The PDK used here is ASAP7 with modified .lib files: the timing, capacitance and power values were changed, while the .lef, .gds and wire RC files are unchanged. All results below are for the modified .lib, and differ from what the original PDK gives.

## src/rtl/raster_sample_packer_pkg.sv

```systemverilog
// Shared encodings for raster_sample_packer and its halfword DMA writer.
package raster_sample_packer_pkg;

  localparam int unsigned STATE_WID = 3;

  localparam logic [STATE_WID-1:0] ST_IDLE    = 3'd0;
  localparam logic [STATE_WID-1:0] ST_WR_LO   = 3'd1;
  localparam logic [STATE_WID-1:0] ST_WAIT_LO = 3'd2;
  localparam logic [STATE_WID-1:0] ST_WR_HI   = 3'd3;
  localparam logic [STATE_WID-1:0] ST_WAIT_HI = 3'd4;
  localparam logic [STATE_WID-1:0] ST_ACK     = 3'd5;

  localparam int unsigned HALF_LO_OFS      = 0;
  localparam int unsigned HALF_HI_OFS      = 2;
  localparam int unsigned BYTES_PER_SAMPLE = 4;
  localparam int unsigned SAMPLE_WID       = 32;

endpackage

```

## src/rtl/raster_dma_halfword_writer.sv

```systemverilog
// Runs one halfword commit/finished handshake towards the DMA port; the caller sequences
// it twice per sample. Address and data are captured at commit and held until finished.
module raster_dma_halfword_writer #(
  parameter int unsigned WORD_WID = 16,
  parameter int unsigned ADDR_WID = 32
) (
  input  logic                clk,
  input  logic                rst,
  input  logic                go,
  input  logic [ADDR_WID-1:0] addr,
  input  logic [WORD_WID-1:0] data,
  output logic                done,
  output logic [ADDR_WID-1:0] dma_addr,
  output logic [WORD_WID-1:0] dma_data,
  output logic                dma_commit,
  input  logic                dma_finished
);

  logic                commit_q, commit_d;
  logic [ADDR_WID-1:0] addr_q, addr_d;
  logic [WORD_WID-1:0] data_q, data_d;

  always_comb begin
    commit_d = commit_q;
    addr_d   = addr_q;
    data_d   = data_q;
    if (!commit_q) begin
      // A finished left high by the previous write must drop before the next commit.
      if (go && !dma_finished) begin
        commit_d = 1'b1;
        addr_d   = addr;
        data_d   = data;
      end
    end else if (dma_finished) begin
      commit_d = 1'b0;
    end
  end

  always_ff @(posedge clk or posedge rst) begin
    if (rst) begin
      commit_q <= 1'b0;
      addr_q   <= '0;
      data_q   <= '0;
    end else begin
      commit_q <= commit_d;
      addr_q   <= addr_d;
      data_q   <= data_d;
    end
  end

  assign done       = commit_q & dma_finished;
  assign dma_commit = commit_q;
  assign dma_addr   = addr_q;
  assign dma_data   = data_q;

endmodule

```

## src/rtl/raster_sample_packer.sv

```systemverilog
// Sign-extends scanner samples to 32 bits and writes them as two halfwords into a circular
// buffer. Define RASTER_PACKER_DROP_EN to drop samples on a full buffer instead of stalling.
module raster_sample_packer
  import raster_sample_packer_pkg::*;
#(
  parameter int unsigned          DATA_WID  = 24,
  parameter int unsigned          WORD_WID  = 16,
  parameter int unsigned          ADDR_WID  = 32,
  parameter int unsigned          PTR_WID   = 11,
  parameter logic [ADDR_WID-1:0]  BASE_ADDR = 32'h0010_0000
) (
  input  logic                clk,
  input  logic                rst,
  input  logic [DATA_WID-1:0] data,
  input  logic                mem_commit,
  output logic                mem_finished,
  input  logic [PTR_WID-1:0]  rd_ptr,
  input  logic                flush,
  output logic [PTR_WID-1:0]  wr_ptr,
  output logic [ADDR_WID-1:0] dma_addr,
  output logic [WORD_WID-1:0] dma_data,
  output logic                dma_commit,
  input  logic                dma_finished,
  output logic                overflow
);

  localparam logic [PTR_WID-1:0] PTR_ONE = 1;

  logic [STATE_WID-1:0]  state_q, state_d;
  logic [PTR_WID-1:0]    wr_ptr_q, wr_ptr_d, wr_ptr_inc;
  logic                  overflow_q, overflow_d;
  logic [SAMPLE_WID-1:0] latch_q, latch_d, sample_ext;
  logic                  full, hi_half, wr_go, wr_done;
  logic [ADDR_WID-1:0]   slot_addr, half_addr;
  logic [WORD_WID-1:0]   half_data;

  assign wr_ptr_inc = wr_ptr_q + PTR_ONE;
  assign full       = (wr_ptr_inc == rd_ptr);
  assign sample_ext = {{(SAMPLE_WID - DATA_WID){data[DATA_WID-1]}}, data};

  assign slot_addr = BASE_ADDR + ADDR_WID'(wr_ptr_q) * ADDR_WID'(BYTES_PER_SAMPLE);
  assign hi_half   = (state_q == ST_WR_HI) || (state_q == ST_WAIT_HI);
  assign half_addr = slot_addr + ADDR_WID'(hi_half ? HALF_HI_OFS : HALF_LO_OFS);
  assign half_data = hi_half ? latch_q[2*WORD_WID-1:WORD_WID] : latch_q[WORD_WID-1:0];

  always_comb begin
    state_d    = state_q;
    wr_ptr_d   = wr_ptr_q;
    overflow_d = overflow_q;
    latch_d    = latch_q;
    wr_go      = 1'b0;
    case (state_q)
      ST_IDLE: begin
        if (flush) begin
          wr_ptr_d   = '0;
          overflow_d = 1'b0;
        end else if (mem_commit) begin
          if (full) begin
            overflow_d = 1'b1;
`ifdef RASTER_PACKER_DROP_EN
            state_d = ST_ACK;
`endif
          end else begin
            latch_d = sample_ext;
            state_d = ST_WR_LO;
          end
        end
      end
      ST_WR_LO: begin
        wr_go = 1'b1;
        if (!dma_finished) state_d = ST_WAIT_LO;
      end
      ST_WAIT_LO: begin
        if (wr_done) state_d = ST_WR_HI;
      end
      ST_WR_HI: begin
        wr_go = 1'b1;
        if (!dma_finished) state_d = ST_WAIT_HI;
      end
      ST_WAIT_HI: begin
        if (wr_done) begin
          wr_ptr_d = wr_ptr_inc;
          state_d  = ST_ACK;
        end
      end
      ST_ACK: begin
        if (!mem_commit) state_d = ST_IDLE;
      end
      default: state_d = ST_IDLE;
    endcase
  end

  always_ff @(posedge clk or posedge rst) begin
    if (rst) begin
      state_q    <= ST_IDLE;
      wr_ptr_q   <= '0;
      overflow_q <= 1'b0;
      latch_q    <= '0;
    end else begin
      state_q    <= state_d;
      wr_ptr_q   <= wr_ptr_d;
      overflow_q <= overflow_d;
      latch_q    <= latch_d;
    end
  end

  raster_dma_halfword_writer #(
    .WORD_WID (WORD_WID),
    .ADDR_WID (ADDR_WID)
  ) u_writer (
    .clk          (clk),
    .rst          (rst),
    .go           (wr_go),
    .addr         (half_addr),
    .data         (half_data),
    .done         (wr_done),
    .dma_addr     (dma_addr),
    .dma_data     (dma_data),
    .dma_commit   (dma_commit),
    .dma_finished (dma_finished)
  );

  assign mem_finished = (state_q == ST_ACK);
  assign wr_ptr       = wr_ptr_q;
  assign overflow     = overflow_q;

endmodule
```

## config.mk

```make
export PLATFORM = asap7
export DESIGN_NAME = raster_sample_packer
export DESIGN_NICKNAME = d
export VERILOG_FILES = /design/src/rtl/raster_sample_packer_pkg.sv /design/src/rtl/raster_dma_halfword_writer.sv /design/src/rtl/raster_sample_packer.sv
export SDC_FILE = /design/constraint.sdc
export NUM_CORES = 1
export LEC_CHECK = 0
export BUFFER_PORTS_ARGS = -buffer_cell BUFx4_ASAP7_75t_R
export CAP_MARGIN = 20
export CORE_MARGIN = 1.2
export CORE_UTILIZATION = 55
export CORNER = TC
export DETAILED_ROUTE_END_ITERATION = 6
export GPL_TIMING_DRIVEN = 0
export PLACE_DENSITY = 0.86
export SLEW_MARGIN = 0
export SYNTH_ARGS = -nofsm -noshare
export SYNTH_HDL_FRONTEND = slang
export SYNTH_SLANG_ARGS = --single-unit
export TC_NLDM_LIB_FILES = /design/modified/asap7sc7p5t_AO_RVT_TT_nldm_211120.lib /design/modified/asap7sc7p5t_INVBUF_RVT_TT_nldm_220122.lib /design/modified/asap7sc7p5t_OA_RVT_TT_nldm_211120.lib /design/modified/asap7sc7p5t_SIMPLE_RVT_TT_nldm_211120.lib /design/modified/asap7sc7p5t_SEQ_RVT_TT_nldm_220123.lib
```

## constraint.sdc

```tcl
# times in ps, capacitances in fF
create_clock -name clk -period 550 [get_ports clk]
set_input_delay 55 -clock clk [delete_from_list [all_inputs] [get_ports clk]]
set_output_delay 55 -clock clk [all_outputs]
set_load 1 [all_outputs]
```

## asap7_excerpts/config.mk

```make
# Some lines of asap7/config.mk
# The design's config.mk overrides what is set with ?=.
export DONT_USE_CELLS          = *x1p*_ASAP7* *xp*_ASAP7*
export DONT_USE_CELLS          += SDF* ICG*
export IO_PLACER_H             ?= M4
export IO_PLACER_V             ?= M5
export MIN_ROUTING_LAYER       ?= M2
export MIN_CLK_ROUTING_LAYER   ?= M4
export MAX_ROUTING_LAYER       ?= M7
```

## asap7_excerpts/tech.lef

```lef
# Some lines of asap7/lef/asap7_tech_1x_201209.lef
LAYER M1
  TYPE ROUTING ;
  DIRECTION VERTICAL ;
  PITCH 0.036 ;
  WIDTH 0.018 ;
END M1
LAYER M2
  TYPE ROUTING ;
  DIRECTION HORIZONTAL ;
  WIDTH 0.018 ;
  PITCH 0.045 0.036 ;
END M2
LAYER M3
  TYPE ROUTING ;
  DIRECTION VERTICAL ;
  PITCH 0.036 ;
  WIDTH 0.018 ;
END M3
LAYER M4
  TYPE ROUTING ;
  DIRECTION HORIZONTAL ;
  PITCH 0.048 ;
  WIDTH 0.024 ;
END M4
LAYER M5
  TYPE ROUTING ;
  DIRECTION VERTICAL ;
  PITCH 0.048 ;
  WIDTH 0.024 ;
END M5
LAYER M6
  TYPE ROUTING ;
  DIRECTION HORIZONTAL ;
  PITCH 0.064 ;
  WIDTH 0.032 ;
END M6
LAYER M7
  TYPE ROUTING ;
  DIRECTION VERTICAL ;
  PITCH 0.064 ;
  WIDTH 0.032 ;
  TYPE ROUTING ;
  DIRECTION VERTICAL ;
END M7
# Some lines of asap7/lef/asap7sc7p5t_28_R_1x_220121a.lef
SITE asap7sc7p5t
  CLASS CORE ;
  SIZE 0.054 BY 0.270 ;
END asap7sc7p5t
```

## asap7_excerpts/setRC.tcl

```tcl
# Some lines of asap7/setRC.tcl
# Resistance in kohm and capacitance in fF, per um of wire. Final timing uses extracted values instead.
set_layer_rc -layer M2 -resistance 4.62311E-02 -capacitance 1.84542E-01
set_layer_rc -layer M3 -resistance 3.63251E-02 -capacitance 1.53955E-01
set_layer_rc -layer M4 -resistance 2.03083E-02 -capacitance 1.89434E-01
set_layer_rc -layer M5 -resistance 1.93005E-02 -capacitance 1.71593E-01
set_layer_rc -layer M6 -resistance 1.18619E-02 -capacitance 1.76146E-01
set_layer_rc -layer M7 -resistance 1.25311E-02 -capacitance 1.47030E-01
set_wire_rc -signal -resistance 3.23151E-02 -capacitance 1.73323E-01
set_wire_rc -clock -resistance 5.13971E-02 -capacitance 1.44549E-01
```

## asap7_excerpts/modified/cells.lib

```liberty
/* Modified .lib (not the original ASAP7 values) */
/* Excerpt of the modified library that the flow read. It holds, for a selection of cell families,
   the type with the most total area after synthesis of run 1. Some cells of the worst setup path
   after synthesis of run 1 are included. Some of that path's arcs have their delay table, with only
   the index points near the path's slews and loads. Where several tables fit an arc's edges, the
   slowest sets its delay; tables that set no delay on this path are left out. The other tables are
   samples, cut to their first index points. Units and nominal conditions, the same in each file,
   are given once. Other cells, attributes and tables are omitted. */
/* /design/modified/asap7sc7p5t_AO_RVT_TT_nldm_211120.lib (modified) */
library (asap7sc7p5t_AO_RVT_TT_nldm_211120) {
  delay_model : table_lookup;
  capacitive_load_unit (1,ff);
  leakage_power_unit : "1pW";
  time_unit : "1ps";
  voltage_unit : "1V";
  input_threshold_pct_fall : 50;
  input_threshold_pct_rise : 50;
  nom_voltage : 0.7;
  output_threshold_pct_fall : 50;
  output_threshold_pct_rise : 50;
  slew_lower_threshold_pct_fall : 10;
  slew_lower_threshold_pct_rise : 10;
  slew_upper_threshold_pct_fall : 90;
  slew_upper_threshold_pct_rise : 90;
  lu_table_template (delay_template_7x7_x1) {
    variable_1 : input_net_transition;
    variable_2 : total_output_net_capacitance;
  }
  cell (AO21x1_ASAP7_75t_R) {
    area : 0.08748;
    leakage_power () {
      value : 118.906;
    }
    pin (Y) {
      direction : output;
      function : "(A1 * A2) + (B)";
    }
    pin (A1) {
      direction : input;
      capacitance : 0.550465;
    }
    pin (A2) {
      direction : input;
      capacitance : 0.56432;
    }
    pin (B) {
      direction : input;
      capacitance : 0.56503;
    }
  }
  cell (AO31x2_ASAP7_75t_R) {
    area : 0.23328;
    pin (Y) {
      direction : output;
      function : "(A1 * A2 * A3) + (B)";
      timing () {
        related_pin : "A3";
        timing_sense : positive_unate;
        timing_type : combinational;
        cell_rise (delay_template_7x7_x1) {
          index_1 ("20, 40");
          index_2 ("1.44, 2.88, 5.76, 11.52");
          values ( \
            "29.5323, 34.0327, 41.8693, 56.3708", \
            "33.0606, 37.6237, 45.5444, 60.1138" \
          );
        }
      }
    }
    pin (A1) {
      direction : input;
      capacitance : 1.09648;
    }
    pin (A2) {
      direction : input;
      capacitance : 1.02063;
    }
    pin (A3) {
      direction : input;
      capacitance : 1.01044;
    }
    pin (B) {
      direction : input;
      capacitance : 0.902657;
    }
  }
}
/* /design/modified/asap7sc7p5t_INVBUF_RVT_TT_nldm_220122.lib (modified) */
library (asap7sc7p5t_INVBUF_RVT_TT_nldm_211120) {
  lu_table_template (delay_template_7x7_x1) {
    variable_1 : input_net_transition;
    variable_2 : total_output_net_capacitance;
  }
  cell (BUFx2_ASAP7_75t_R) {
    area : 0.0729;
    leakage_power () {
      value : 109.141;
    }
    pin (Y) {
      direction : output;
      function : "A";
    }
    pin (A) {
      direction : input;
      capacitance : 0.657163;
    }
  }
  cell (BUFx3_ASAP7_75t_R) {
    area : 0.08748;
    pin (Y) {
      direction : output;
      function : "A";
      timing () {
        related_pin : "A";
        timing_sense : positive_unate;
        timing_type : combinational;
        cell_fall (delay_template_7x7_x1) {
          index_1 ("20, 40, 80");
          index_2 ("5.76, 11.52, 23.04");
          values ( \
            "44.7565, 55.1618, 75.4589", \
            "55.0686, 65.7845, 85.8902", \
            "69.429, 80.5114, 100.814" \
          );
        }
      }
    }
    pin (A) {
      direction : input;
      capacitance : 0.774396;
    }
  }
  cell (INVx1_ASAP7_75t_R) {
    area : 0.04374;
    leakage_power () {
      value : 29.6721;
    }
    pin (Y) {
      direction : output;
      function : "!A";
      timing () {
        related_pin : "A";
        timing_sense : negative_unate;
        timing_type : combinational;
        cell_rise (delay_template_7x7_x1) {
          index_1 ("5, 10, 20");
          index_2 ("0.72, 1.44, 2.88");
          values ( \
            "8.63394, 12.3016, 19.4694", \
            "10.8742, 14.5199, 21.6411", \
            "14.4915, 19.0857, 26.4558" \
          );
        }
      }
    }
    pin (A) {
      direction : input;
      capacitance : 0.681921;
    }
  }
}
/* /design/modified/asap7sc7p5t_OA_RVT_TT_nldm_211120.lib (modified) */
library (asap7sc7p5t_OA_RVT_TT_nldm_211120) {
  lu_table_template (delay_template_7x7_x1) {
    variable_1 : input_net_transition;
    variable_2 : total_output_net_capacitance;
  }
  power_lut_template (power_template_7x7_x1) {
    variable_1 : input_transition_time;
    variable_2 : total_output_net_capacitance;
  }
  cell (OA21x2_ASAP7_75t_R) {
    area : 0.10206;
    leakage_power () {
      value : 213.386;
    }
    pin (Y) {
      direction : output;
      function : "(A1 * B) + (A2 * B)";
      timing () {
        related_pin : "A2";
        timing_sense : positive_unate;
        timing_type : combinational;
        cell_rise (delay_template_7x7_x1) {
          index_1 ("5, 10, 20");
          index_2 ("1.44, 2.88");
          values ( \
            "35.0357, 41.3158", \
            "37.5497, 43.8319", \
            "42.8894, 49.229" \
          );
        }
      }
      internal_power () {
        related_pin : "B";
        when : "(!A1 * A2)";
        rise_power (power_template_7x7_x1) {
          index_1 ("5, 10, 20");
          index_2 ("1.44, 2.88, 5.76");
          values ( \
            "0.238568, 0.250097, 0.261794", \
            "0.233482, 0.244664, 0.256659", \
            "0.227735, 0.232911, 0.24594" \
          );
        }
      }
    }
    pin (A1) {
      direction : input;
      capacitance : 0.515856;
    }
    pin (A2) {
      direction : input;
      capacitance : 0.543949;
    }
    pin (B) {
      direction : input;
      capacitance : 0.532568;
    }
  }
}
/* /design/modified/asap7sc7p5t_SIMPLE_RVT_TT_nldm_211120.lib (modified) */
library (asap7sc7p5t_SIMPLE_RVT_TT_nldm_211120) {
  lu_table_template (delay_template_7x7_x1) {
    variable_1 : input_net_transition;
    variable_2 : total_output_net_capacitance;
  }
  power_lut_template (power_template_7x7_x1) {
    variable_1 : input_transition_time;
    variable_2 : total_output_net_capacitance;
  }
  cell (AND3x1_ASAP7_75t_R) {
    area : 0.08748;
    leakage_power () {
      value : 59.4484;
    }
    pin (Y) {
      direction : output;
      function : "(A * B * C)";
    }
    pin (A) {
      direction : input;
      capacitance : 0.648731;
    }
    pin (B) {
      direction : input;
      capacitance : 0.608317;
    }
    pin (C) {
      direction : input;
      capacitance : 0.607519;
    }
  }
  cell (AND4x2_ASAP7_75t_R) {
    area : 0.11664;
    pin (Y) {
      direction : output;
      function : "(A * B * C * D)";
      timing () {
        related_pin : "B";
        timing_sense : positive_unate;
        timing_type : combinational;
        cell_rise (delay_template_7x7_x1) {
          index_1 ("10, 20, 40");
          index_2 ("1.44, 2.88");
          values ( \
            "43.1346, 48.8998", \
            "45.8236, 51.6065", \
            "51.6525, 57.4205" \
          );
        }
      }
    }
    pin (A) {
      direction : input;
      capacitance : 0.653512;
    }
    pin (B) {
      direction : input;
      capacitance : 0.606271;
    }
    pin (C) {
      direction : input;
      capacitance : 0.603551;
    }
    pin (D) {
      direction : input;
      capacitance : 0.622398;
    }
  }
  cell (NAND2x1_ASAP7_75t_R) {
    area : 0.08748;
    leakage_power () {
      value : 81.1996;
    }
    pin (Y) {
      direction : output;
      function : "(!A) + (!B)";
      timing () {
        related_pin : "A";
        timing_sense : negative_unate;
        timing_type : combinational;
        cell_rise (delay_template_7x7_x1) {
          index_1 ("5, 10");
          index_2 ("0.72, 1.44, 2.88");
          values ( \
            "12.1412, 15.6093, 22.3737", \
            "14.1482, 17.7302, 24.472" \
          );
        }
      }
      internal_power () {
        related_pin : "B";
        rise_power (power_template_7x7_x1) {
          index_1 ("5, 10, 20");
          index_2 ("0.72, 1.44, 2.88");
          values ( \
            "0.155116, 0.161286, 0.166284", \
            "0.149014, 0.153848, 0.15944", \
            "0.142977, 0.146655, 0.152227" \
          );
        }
      }
    }
    pin (A) {
      direction : input;
      capacitance : 0.930772;
    }
    pin (B) {
      direction : input;
      capacitance : 0.930911;
    }
  }
  cell (NOR2x1_ASAP7_75t_R) {
    area : 0.08748;
    leakage_power () {
      value : 49.2377;
    }
    pin (Y) {
      direction : output;
      function : "(!A * !B)";
      timing () {
        related_pin : "A";
        timing_sense : negative_unate;
        timing_type : combinational;
        cell_rise (delay_template_7x7_x1) {
          index_1 ("5, 10, 20");
          index_2 ("0.72, 1.44, 2.88");
          values ( \
            "11.3953, 14.84, 21.6263", \
            "13.2414, 16.7134, 23.5349", \
            "16.1725, 20.0359, 26.894" \
          );
        }
      }
    }
    pin (A) {
      direction : input;
      capacitance : 1.27173;
    }
    pin (B) {
      direction : input;
      capacitance : 1.29182;
    }
  }
  cell (OR3x1_ASAP7_75t_R) {
    area : 0.08748;
    leakage_power () {
      value : 72.1141;
    }
    pin (Y) {
      direction : output;
      function : "(A) + (B) + (C)";
    }
    pin (A) {
      direction : input;
      capacitance : 0.668405;
    }
    pin (B) {
      direction : input;
      capacitance : 0.62496;
    }
    pin (C) {
      direction : input;
      capacitance : 0.625283;
    }
  }
  cell (OR4x1_ASAP7_75t_R) {
    area : 0.10206;
    pin (Y) {
      direction : output;
      function : "(A) + (B) + (C) + (D)";
      timing () {
        related_pin : "D";
        timing_sense : positive_unate;
        timing_type : combinational;
        cell_fall (delay_template_7x7_x1) {
          index_1 ("20, 40, 80");
          index_2 ("1.44, 2.88, 5.76");
          values ( \
            "53.6626, 61.7771, 75.3628", \
            "57.8449, 65.9184, 79.4999", \
            "64.0246, 72.4182, 86.2216" \
          );
        }
      }
    }
    pin (A) {
      direction : input;
      capacitance : 0.673678;
    }
    pin (B) {
      direction : input;
      capacitance : 0.623596;
    }
    pin (C) {
      direction : input;
      capacitance : 0.618988;
    }
    pin (D) {
      direction : input;
      capacitance : 0.640972;
    }
  }
  cell (TIEHIx1_ASAP7_75t_R) {
    area : 0.04374;
    leakage_power () {
      value : 0.762845;
    }
    pin (H) {
      direction : output;
      function : "1";
    }
  }
  cell (XNOR2x2_ASAP7_75t_R) {
    area : 0.16038;
    pin (Y) {
      direction : output;
      function : "(A * B) + (!A * !B)";
      timing () {
        related_pin : "A";
        timing_sense : negative_unate;
        timing_type : combinational;
        when : "!B";
        cell_rise (delay_template_7x7_x1) {
          index_1 ("20, 40");
          index_2 ("1.44, 2.88, 5.76");
          values ( \
            "42.6527, 46.9502, 54.7655", \
            "47.9769, 52.287, 60.1098" \
          );
        }
      }
    }
    pin (A) {
      direction : input;
      capacitance : 0.924022;
    }
    pin (B) {
      direction : input;
      capacitance : 0.893331;
    }
  }
  cell (XOR2x2_ASAP7_75t_R) {
    area : 0.16038;
    leakage_power () {
      value : 203.401;
    }
    pin (Y) {
      direction : output;
      function : "(A * !B) + (!A * B)";
    }
    pin (A) {
      direction : input;
      capacitance : 0.874795;
    }
    pin (B) {
      direction : input;
      capacitance : 0.923429;
    }
  }
}
/* /design/modified/asap7sc7p5t_SEQ_RVT_TT_nldm_220123.lib (modified) */
library (asap7sc7p5t_SEQ_RVT_TT_nldm_220123) {
  lu_table_template (delay_template_7x7) {
    variable_1 : input_net_transition;
    variable_2 : total_output_net_capacitance;
  }
  power_lut_template (passive_power_template_7x1) {
    variable_1 : input_transition_time;
  }
  cell (DFFASRHQNx1_ASAP7_75t_R) {
    area : 0.37908;
    leakage_power () {
      value : 265.471;
    }
    pin (QN) {
      direction : output;
      function : "IQN";
      timing () {
        related_pin : "CLK";
        timing_sense : non_unate;
        timing_type : rising_edge;
        cell_fall (delay_template_7x7) {
          index_1 ("5, 10");
          index_2 ("1.44, 2.88");
          values ( \
            "66.2716, 76.6264", \
            "68.238, 78.5978" \
          );
        }
      }
    }
    pin (CLK) {
      direction : input;
      capacitance : 0.615656;
      internal_power () {
        when : "(!D * !RESETN * !SETN * !QN)";
        rise_power (passive_power_template_7x1) {
          index_1 ("5, 10");
          values ( \
            "0.38183, 0.377674" \
          );
        }
      }
    }
    pin (D) {
      direction : input;
      capacitance : 0.747033;
    }
    pin (RESETN) {
      direction : input;
      capacitance : 0.983921;
    }
    pin (SETN) {
      direction : input;
      capacitance : 1.43567;
    }
    ff (IQN,IQNN) {
      clear : "!SETN";
      clocked_on : "CLK";
      next_state : "!D";
      preset : "!RESETN";
    }
  }
}
```

Results with the modified .lib:
# == After elaboration in Yosys (flattened, before gate mapping) ==
# Index checks and enable logic that the tools add are counted.
# word_totals
reg_bits,88
latch_bits,0
mem_bits_rw,0
rom_bits,0
inputBits,40
out_inout_bits,62
wordCells,63
mem_count,0
# op_classes
n_addsub,3
mul,0
div_mod_pow,0
magnitude_cmp,0
eq_ne,15
shifts,0
muxes,21
bitwise_logic,4
n_reduce_logical,13
# op_table
op,n
3-bit 2-to-1 mux,8
22-bit by 2-bit adder with 23-bit output,1
"21-bit by 13-bit adder with 22-bit output, first input constant",1
11-bit 2-to-1 mux,2
11-bit case mux with 2 select lines,1
3-bit case mux with 6 select lines,1
16-bit 2-to-1 mux,1
"2-bit != test, second input constant",7
"11-bit by 1-bit adder with 11-bit output, second input constant",1
11-bit == test,1
8-bit AND reduction,1
1-bit 2-to-1 mux,7
"3-bit by 2-bit == test with 1-bit output, second input constant",2
"3-bit == test, second input constant",2
3-bit AND reduction,2
2-bit nonzero test,3
"2-bit by 1-bit != test with 1-bit output, second input constant",2
4-bit AND reduction,1
"3-bit by 1-bit == test with 1-bit output, second input constant",1
3-bit logical NOT,1
1-bit inverter,3
2-bit 2-to-1 mux,1
2-bit AND reduction,1
2-bit OR reduction,1
other kinds (4),4

# == Logic depth before layout (Yosys ltp) ==
# Gate-level depths: netlist of run 1.
# depth
ltp_word,6
depth_mapped,10
ltp_nobuf,7

# == Cells and area by module ==
# Synthesis of run 1 repeated with hierarchy kept, for this count alone.
# unflattened
cells_unflattened,558
hier_area_um2,74.548
# by_module_without_submodules
mod,instances,cells_per_inst,area_each_um2,seq_area_each_um2
raster_sample_packer,1,289,38.652,14.784
raster_dma_halfword_writer,1,269,35.896,18.575

# == Least setup slack after synthesis of run 1 ==
# Ideal clock, no wire load.
# synth_path
path_kind,register to register
startpoint,"reg wr_ptr_q[3], in the netlist wr_ptr[3]"
endpoint,reg latch_q[10]
setup_time_ps,28.4
arrival_time_ps,475.9
required_time_ps,521.6
slack_ps,45.7
stages_incl_launch_ff,10
path_buffers,3
period_less_slack_ps,504.3
path_cell_list,DFFASRHQNx1 -> BUFx3 -> OR4x2 -> OR4x1 -> XNOR2x2 -> AND4x2 -> AO31x2 -> BUFx12f -> BUFx12f -> OA21x2
# synth_via
elab_chain_len,4
# synth_lines
item,line,source
"start, declared",raster_sample_packer.sv:30,"logic [PTR_WID-1:0] wr_ptr_q, wr_ptr_d, wr_ptr_inc;"
"start signal, assigned",raster_sample_packer.sv:101,wr_ptr_q <= wr_ptr_d;
11-bit by 1-bit adder with 11-bit output,raster_sample_packer.sv:37,assign wr_ptr_inc = wr_ptr_q + PTR_ONE;
11-bit == test,raster_sample_packer.sv:38,assign full = (wr_ptr_inc == rd_ptr);
1-bit inverter (no source line),-,
4-bit AND reduction (no source line),-,
"end signal, assigned",raster_sample_packer.sv:103,latch_q <= latch_d;
"end, declared",raster_sample_packer.sv:32,"logic [SAMPLE_WID-1:0] latch_q, latch_d, sample_ext;"
# Every way passes these cells.
# A chain may end at the register's enable or synchronous reset.

# == Worst setup path after layout of run 1 ==
# layout_path
startpoint,"reg wr_ptr_q[3], in the netlist wr_ptr[3]"
endpoint,reg latch_q[6]
# Same word-level chain as after synthesis.

# == The excerpt's cells in the synthesized netlist of run 1 ==
# synth_cells_by_type
cell_type,n,area_um2
DFFASRHQNx1,69,26.157
OA21x2,54,5.511
NAND2x1,49,4.287
INVx1,57,2.493
BUFx2,31,2.260
AO21x1,24,2.100
XOR2x2,7,1.123
AND3x1,11,0.962
XNOR2x2,5,0.802
OR3x1,8,0.700
NOR2x1,5,0.437
OR4x1,3,0.306
AND4x2,2,0.233
AO31x2,1,0.233
BUFx3,2,0.175
TIEHIx1,1,0.044
types not in the excerpt (22),61,7.523
all cells,390,55.346

# == Cell delays on the worst setup path before layout of run 1 ==
# Ideal clock, no wire load.
# synth_launch
path_kind,register to register
launch_clock_arrival_ps,0.0
# synth_path_arcs
cell_type,arc,edge_in_out,input_slew_ps,output_load_fF,cell_delay_ps
DFFASRHQNx1,CLK -> QN,rise -> fall,0.0,1.44,64.3
BUFx3,A -> Y,fall -> fall,31.6,6.85,52.8
OR4x2,A -> Y,fall -> fall,32.5,2.15,60.8
OR4x1,D -> Y,fall -> fall,25.0,1.85,57.0
XNOR2x2,A -> Y,fall -> rise,28.1,0.61,42.3
AND4x2,B -> Y,rise -> rise,12.0,2.15,46.5
AO31x2,A3 -> Y,rise -> rise,24.5,4.32,38.8
BUFx12f,A -> Y,rise -> rise,31.0,13.20,41.8
BUFx12f,A -> Y,rise -> rise,25.4,5.43,34.2
OA21x2,A2 -> Y,rise -> rise,15.3,0.75,37.3
# synth_path_end
arrival_time_ps,475.9
required_time_ps,521.6
slack_ps,45.7

Results with the modified .lib:
==> key figures, run 1 <==
Worst setup path
  – Count of buffer and inverter cells on the critical path: 3
  – Capturing element of the worst setup path: latch_q[6]
  – Most used cell along the critical path: BUFx12f_ASAP7_75t_R
  – Kind of end point of the critical path: register
  – Startpoint of the worst-slack reg-to-reg timing path: wr_ptr[3]
  – Required @ worst endpoint: 648 ps
  – FF-to-FF path depth: 9
  – Cell breakdown of the critical path: BUFx6f > OR4x2 > OR4x1 > XNOR2x2 > AND4x2 > AO31x2 > BUFx12f > BUFx12f > OA21x2
  – Top fanout value on the critical path: 10
  – Number of cells on the critical path: 9
  – Worst path max stage delay: 95 ps
  – Type of the setup path with the least slack: register to register
  – Source of the critical timing path: wr_ptr[3]
  – Delay-heaviest family, CP: simple AND/OR/NAND/NOR gates
  – Critical-path cell with the highest stage delay: DFFASRHQNx1_ASAP7_75t_R
  – R2r setup slk: 3 ps
  – Reg-to-Reg End: latch_q[6]
  – Crit path launch type: register
  – CP Data Arrival Time: 645 ps

Yosys
  – Cells after synthesis: 390
  – Flip-flop and latch count after synthesis: 69
  – Post-Syn Area: 55.35 um^2
  – Mapped Avg Cell Area: 0.1419 um^2
  – Warnings from Yosys: 1
  – Distinct cell type count after synthesis: 38
  – Part of the Yosys area used for sequential elements: 0.4726

Timing
  – Final hold violation count: 0
  – Slew Viols, Final: 0
  – Time the worst path needs with I/O delays and setup: 547.3 ps
  – WHS: 4.312 ps
  – Relative slew slack: 0.7016
  – Largest clock skew in the final design: 16.13 ps
  – Least setup slack across all paths after layout: 2.671 ps
  – FMAX: 1827 MHz
  – Number of setup violations in the final report: 0
  – Slew of the pin with the lowest slew margin: 95.48 ps
  – Share of the cycle needed by the critical path after routing: 0.9951
  – RSZ-0062 raised after global routing: true

GRT
  – Maximum number of pins on one net before global-route repair: 28
  – Global-route wire length before repair: 1.837 mm
  – Global routing usage summed across all routing layers: 0.09127
  – Number of global-route vias before repair: 4076
  – Leftover overflow at the end of global routing: 0

Final layout
  – Highest-count cells in the layout ignoring fill and taps: BUFx2_ASAP7_75t_R, BUFx4_ASAP7_75t_R, DFFASRHQNx1_ASAP7_75t_R, TIEHIx1_ASAP7_75t_R, INVx1_ASAP7_75t_R
  – Core occupancy in the finished layout: 0.7902
  – Fraction of final layout cells sized beyond drive strength 1: 0.4577
  – Fillcell total: 498
  – Most common cell after layout, fill and taps aside: BUFx2_ASAP7_75t_R
  – Area used by multi-input combinational logic: 22.64 um^2
  – P&R area growth vs syn: 37.88%
  – Antenna fix cells: 0
  – Nets: 662
  – Area taken by flip-flops and latches: 26.16 um^2

Power
  – P_leak: 63.29 nW
  – Tot Pwr: 0.2878 mW
  – Maximum VDD drop: 0.001541 V
  – PD cells: 3771 mW/mm^2

Floorplanning
  – Effective utilization at floorplan: 0.5731
  – Die Height: 12.43 um
  – Die Wd: 12.43 um
  – Core outline area: 96.58 um^2
  – Num rows: 36
  – IO Count: 102
  – Die area: 154.5 um^2

Routing
  – Count of routing violations after the opening detailed-route iteration: 100
  – Total iterations of the first detailed-routing run: 4
  – DRC: 0
  – Antenna Violating Nets Remaining: 0
  – Via-to-Cell Ratio: 6.039
  – Total via count after detailed routing: 4221
  – M4 wire len: 137 um
  – Wire length the detailed router placed on M2: 373 um
  – M3 WL: 608 um
  – Final Routed Wirelength: 1.183 mm
  – Average wire per cell in the routed design: 1.692 um

Placed design
  – Detailed Place HPWL: 874.1 um
  – Setup slack at placement: 21.64 ps
  – Buffers on Ports: 82
  – RD Place Congestion: 0.5668

Clocking
  – Number of H-tree levels: 3
  – Clock Sink Count: 69
  – CTS root buffer: BUFx2_ASAP7_75t_R
  – Clock latency on the worst-skew pair: 128 ps
  – Clock tree from TritonCTS: done
  – Clock slew at reported path FFs: 80 ps
  – Clock Path Buffers: 2
  – Total CTS buffers: 9

Status
  – Run status: finished clean

Worst hold path
  – Type of the worst min-delay path: primary input to register

Job
  – Number of max-cap violations: 0
[per-stage QoR]
stage | TNS [ps] | instance area, um^2 | instances
after floorplan | 0 | 59.11 | 476
after global placement | 0 | 69.58 | 630
after detailed placement | 0 | 70.25 | 632
after CTS | 0 | 74.59 | 677
after global routing | -72.59 | 76.31 | 699
final | 0 | 76.31 | 699
[layout make-up]
class | instances | area share
buffer | 41 | 0.05197
clock buffer | 9 | 0.008598
clock inverter | 7 | 0.02063
inverter | 58 | 0.03382
multi-input combinational | 220 | 0.2967
sequential | 69 | 0.3428
tap | 72 | 0.02751
tie | 88 | 0.05044
timing repair buffer | 135 | 0.1676
[worst min-delay path: stages]
cell and delay (ps):
BUFx2_ASAP7_75t_R 21, BUFx4_ASAP7_75t_R 40, INVx1_ASAP7_75t_R 14, AND2x2_ASAP7_75t_R 27
[kinds of logic after synthesis]
group,count (synthesis),share of synthesized area
xor+xnor,13,0.03793
flops,69,0.4726
buf+inv,99,0.1167
other cells,2,0.001581
simple gates,96,0.1594
compound gates,111,0.2118
[timing repair]
item,4_1_cts,5_1_grt
hold buffers,29,18
gates resized for setup,0,2
setup buffers,0,4
endpoints found under the hold margin,42,18
endpoints found under the setup margin,0,24
[registers in the layout (all words and copies together), names as in the netlist]
name / count
u_writer.dma_data: 16
wr_ptr: 11
latch_q: 24
u_writer.dma_addr: 13
state_q: 3
u_writer.dma_commit: 1
overflow: 1
[cell usage after synthesis, drive strengths merged]
cell type,count,area (um^2)
XNOR2,6,0.9769
AOI21,1,0.1166
OA21,54,5.511
TIEHI,1,0.04374
OR2,6,0.5540
AND2,3,0.2624
DFFASRHQN,69,26.16
AO221,1,0.1458
OR3,9,0.8019
NOR2,5,0.4374
NAND3,1,0.1604
OR4,5,0.5395
AND4,4,0.4374
BUF,41,3.907
OAI21,16,1.866
OR5,3,0.3791
AND3,11,0.9623
AO22,1,0.1312
OA211,9,1.050
OA31,1,0.2187
TIELO,1,0.04374
INV,58,2.552
NAND2,49,4.287
AO32,3,0.3499
XOR2,7,1.123
AO31,1,0.2333
AO21,24,2.100
[power breakdown]
| group | total, mW | internal, mW | switching (mW) | leakage, nW |
|---|---|---|---|---|
| sequential | 0.148 | 0.146 | 0.00199 | 10.7 |
| combinational | 0.0367 | 0.0195 | 0.0171 | 51.6 |
| clock | 0.103 | 0.0242 | 0.0785 | 1.06 |
[how the worst min path moves through the flow]
stage                  from                  end  slack (ps)  cells after the start
2_1_floorplan      overflow             overflow          68                      1
3_3_place_gp       overflow             overflow          71                      1
3_5_place_dp       overflow             overflow          71                      1
4_1_cts            data[12]          latch_q[12]           3                      3
5_1_grt            data[14]          latch_q[14]           1                      3
6_report       dma_finished  u_writer.dma_commit           4                      4
[layer usage]
metal  part of all wire  track usage
M2                 0.32       0.1910
M6                    0            0
M3                 0.51       0.1938
M4                 0.12      0.02804
M5                0.054      0.03296
M7                    0            0
(Power assumes the default switching activity.)
==> inputs of run 2 (changes only) <==
--- a/config.mk
+++ b/config.mk
@@ -8,11 +8,11 @@
 export BUFFER_PORTS_ARGS = -buffer_cell BUFx4_ASAP7_75t_R
 export CAP_MARGIN = 20
 export CORE_MARGIN = 1.2
-export CORE_UTILIZATION = 55
+export CORE_UTILIZATION = 45
 export CORNER = TC
 export DETAILED_ROUTE_END_ITERATION = 6
 export GPL_TIMING_DRIVEN = 0
-export PLACE_DENSITY = 0.86
+export PLACE_DENSITY = 0.74
 export SLEW_MARGIN = 0
 export SYNTH_ARGS = -nofsm -noshare
 export SYNTH_HDL_FRONTEND = slang
Results with the modified .lib:
==> run 2 against run 1 <==
  * Core utilization shrank 17 points
  * Cell count fell by 2.1%
  * First-iteration DRC count grew 31%
  * Via count shrank 2.1%
  * Hold slack improved by 0.35 ps
  * Global-route usage down 1.1 points
  * Clock skew is 8.2 ps lower
  * Setup slack better by 8.0 ps
  * Critical path type unchanged
  * Largest power group unchanged
==> key figures, run 2 (same netlist as run 1, synthesis figures left out) <==
Timing
  – Slew of the pin with the lowest slew margin: 114.4 ps (+18.97 ps)
  – Largest clock skew in the final design: 7.909 ps (-8.224 ps)
  – Relative slew slack: 0.6424 (-0.05928)
  – Least setup slack across all paths after layout: 10.63 ps (+7.964 ps)
  – Slew Viols, Final: 0 (unchanged)
  – RSZ-0062 raised after global routing: false
  – Share of the cycle needed by the critical path after routing: 0.9807 (-0.01448)
  – FMAX: 1854 MHz (+1.5%)
  – Number of setup violations in the final report: 0 (unchanged)
  – Time the worst path needs with I/O delays and setup: 539.4 ps (-7.964 ps)
  – Final-layout setup total negative slack: 0 ps (unchanged)
  – Final hold violation count: 0 (unchanged)

Worst setup path
  – Worst path max stage delay: 80 ps (-15 ps)
  – Type of the setup path with the least slack: register to register
  – Required @ worst endpoint: 640 ps (-8 ps)
  – Most used cell along the critical path: BUFx12f_ASAP7_75t_R
  – Cell breakdown of the critical path: BUFx3 > OR4x2 > OR4x1 > XNOR2x2 > AND4x2 > AO31x2 > BUFx12f > BUFx12f > OA21x2
  – Delay-heaviest family, CP: simple AND/OR/NAND/NOR gates
  – Critical-path cell with the highest stage delay: DFFASRHQNx1_ASAP7_75t_R
  – Top fanout value on the critical path: 10 (unchanged)
  – Crit path launch type: register
  – Number of cells on the critical path: 9 (unchanged)
  – CP Data Arrival Time: 630 ps (-16 ps)
  – Count of buffer and inverter cells on the critical path: 3 (unchanged)
  – FF-to-FF path depth: 9 (unchanged)
  – Kind of end point of the critical path: register

Routing
  – Via-to-Cell Ratio: 6.042 (about the same)
  – DRC: 0 (unchanged)
  – Average wire per cell in the routed design: 1.700 um (+0.47%)
  – Total via count after detailed routing: 4133 (-2.1%)
  – Antenna Violating Nets Remaining: 0 (unchanged)
  – Count of routing violations after the opening detailed-route iteration: 131 (+31%)
  – Final Routed Wirelength: 1.163 mm (-1.7%)
  – Total iterations of the first detailed-routing run: 3 (-1)

Placed design
  – Number of placed instances, taps included: 640 (+1.3%)
  – Detailed Place HPWL: 885.6 um (+1.3%)
  – RD Place Congestion: 0.5373 (-5.2%)
  – Setup slack at placement: 20.61 ps (-1.032 ps)
  – Buffers on Ports: 82 (unchanged)

Power
  – Pint: 0.1981 mW (+4.2%)
  – Portion of total power attributed to the clock network: 0.364 (+0.007)
  – Switching power: 0.08828 mW (-9.5%)
  – Part of the power in combinational logic: 0.120 (-0.007)
  – Switching share of power: 0.3082 (-0.03091)
  – Maximum VDD drop: 0.003128 V (+100%)
  – P_leak: 61.62 nW (-2.6%)
  – PD cells: 3868 mW/mm^2 (+2.6%)
  – Part of the total power dissipated in sequential elements: 0.517 (about the same)

Floorplanning
  – Core outline area: 119.0 um^2 (+23%)
  – Effective utilization at floorplan: 0.4652 (-0.1079)
  – IO Count: 102 (unchanged)
  – Num rows: 40 (+11%)
  – Die Wd: 13.49 um (+8.5%)
  – Die area: 182.0 um^2 (+18%)
  – Die Height: 13.49 um (+8.5%)

Clocking
  – Number of H-tree levels: 3 (unchanged)
  – Clock slew at reported path FFs: 44 ps (-36 ps)
  – Clock Sink Count: 69 (unchanged)
  – Count of hold buffers inserted by post-cts repair: 27 (-6.9%)
  – Clock latency on the worst-skew pair: 113 ps (-15 ps)
  – Total CTS buffers: 9 (unchanged)
  – Post-CTS resize count: 0 (unchanged)
  – Post-CTS setup repair buffer count: 0 (unchanged)
  – Clock Path Buffers: 2 (unchanged)
  – CTS root buffer: BUFx4_ASAP7_75t_R
  – Clock tree from TritonCTS: done

Final layout
  – Fraction of final layout cells sized beyond drive strength 1: 0.4371 (-0.02065)
  – Highest-count cells in the layout ignoring fill and taps: BUFx4_ASAP7_75t_R, DFFASRHQNx1_ASAP7_75t_R, TIEHIx1_ASAP7_75t_R
  – Area taken by flip-flops and latches: 26.16 um^2 (unchanged)
  – Antenna fix cells: 0 (unchanged)
  – Number of flip-flops in the largest register: 24 (unchanged)
  – Fillcell total: 662 (+33%)
  – Most common cell after layout, fill and taps aside: BUFx4_ASAP7_75t_R
  – Biggest register: latch_q
  – P&R area growth vs syn: 33.82%
  – Final standard cell count with taps included and fillers excluded: 684 (-2.1%)
  – Nets: 639 (-3.5%)
  – Area used by multi-input combinational logic: 22.64 um^2 (unchanged)

GRT
  – Number of global-route vias before repair: 3920 (-3.8%)
  – Leftover overflow at the end of global routing: 0 (unchanged)
  – Global routing usage summed across all routing layers: 0.08034 (-0.01094)
  – Global-route wire length before repair: 1.868 mm (+1.7%)
  – Maximum number of pins on one net before global-route repair: 27 (-3.6%)

Status
  – Run status: finished clean

Worst hold path
  – Type of the worst min-delay path: primary input to async pin

Job
  – Number of max-cap violations: 0 (unchanged)
-- run 2: path summary, 6_finish.rpt --
check	from	end	slack [ps]
worst min register to register	overflow	overflow	69
worst min-delay path	rst	u_writer.dma_data[11]	5
min in group clk	dma_finished	u_writer.dma_commit	20
worst max-delay path	wr_ptr[3]	latch_q[10]	11
max in group asynchronous	rst	latch_q[20]	425
worst max register to register	wr_ptr[3]	latch_q[10]	11
-- run 2: through the flow --
stage	util	cell area (um^2)	hold WS (ps)	power [mW]
after floorplan	-	59.11	67.87	0.1739
after global placement	0.5868	69.81	71.14	0.1836
after detailed placement	0.5924	70.48	71.15	0.1845
after CTS	0.6219	73.99	0.1210	0.2873
after global routing	0.6225	74.07	0.2160	0.2945
final	0.6225	74.07	4.659	0.2865
-- run 2: metal layers --
metal	wire length, um	part of all wire	track usage	up-vias
M1	-	-	-	1579
M2	431	0.37	0.1799	2226
M3	558	0.48	0.1579	255
M4	114	0.098	0.02318	73
M5	59	0.051	0.03444	0
M6	0	0	0	0
M7	0	0	0	-
-- run 2: final cells by class --
type                    count  share of cell area
plain buffers              41             0.05276
clock buffers              10             0.01339
clock inverters             6            0.007480
inverters                  58             0.03484
multi-input cells         220              0.3057
flip-flops and latches     69              0.3531
well taps                  80             0.03150
tie cells                  88             0.05197
repair buffers            112              0.1492
-- run 2: power by group through the flow --
stage / combinational [mW] / clock [mW] / sequential (mW)
4_1_cts: 0.0340 / 0.105 / 0.148
3_5_place_dp: 0.0307 / 0 / 0.154
5_1_grt: 0.0363 / 0.110 / 0.148
3_3_place_gp: 0.0289 / 0 / 0.155
6_report: 0.0343 / 0.104 / 0.148
2_1_floorplan: 0.0197 / 0 / 0.154
-- run 2: tightest hold or removal path, cell delays in order --
cell	delay, ps
BUFx2_ASAP7_75t_R	24
BUFx4_ASAP7_75t_R	42
INVx3_ASAP7_75t_R	43
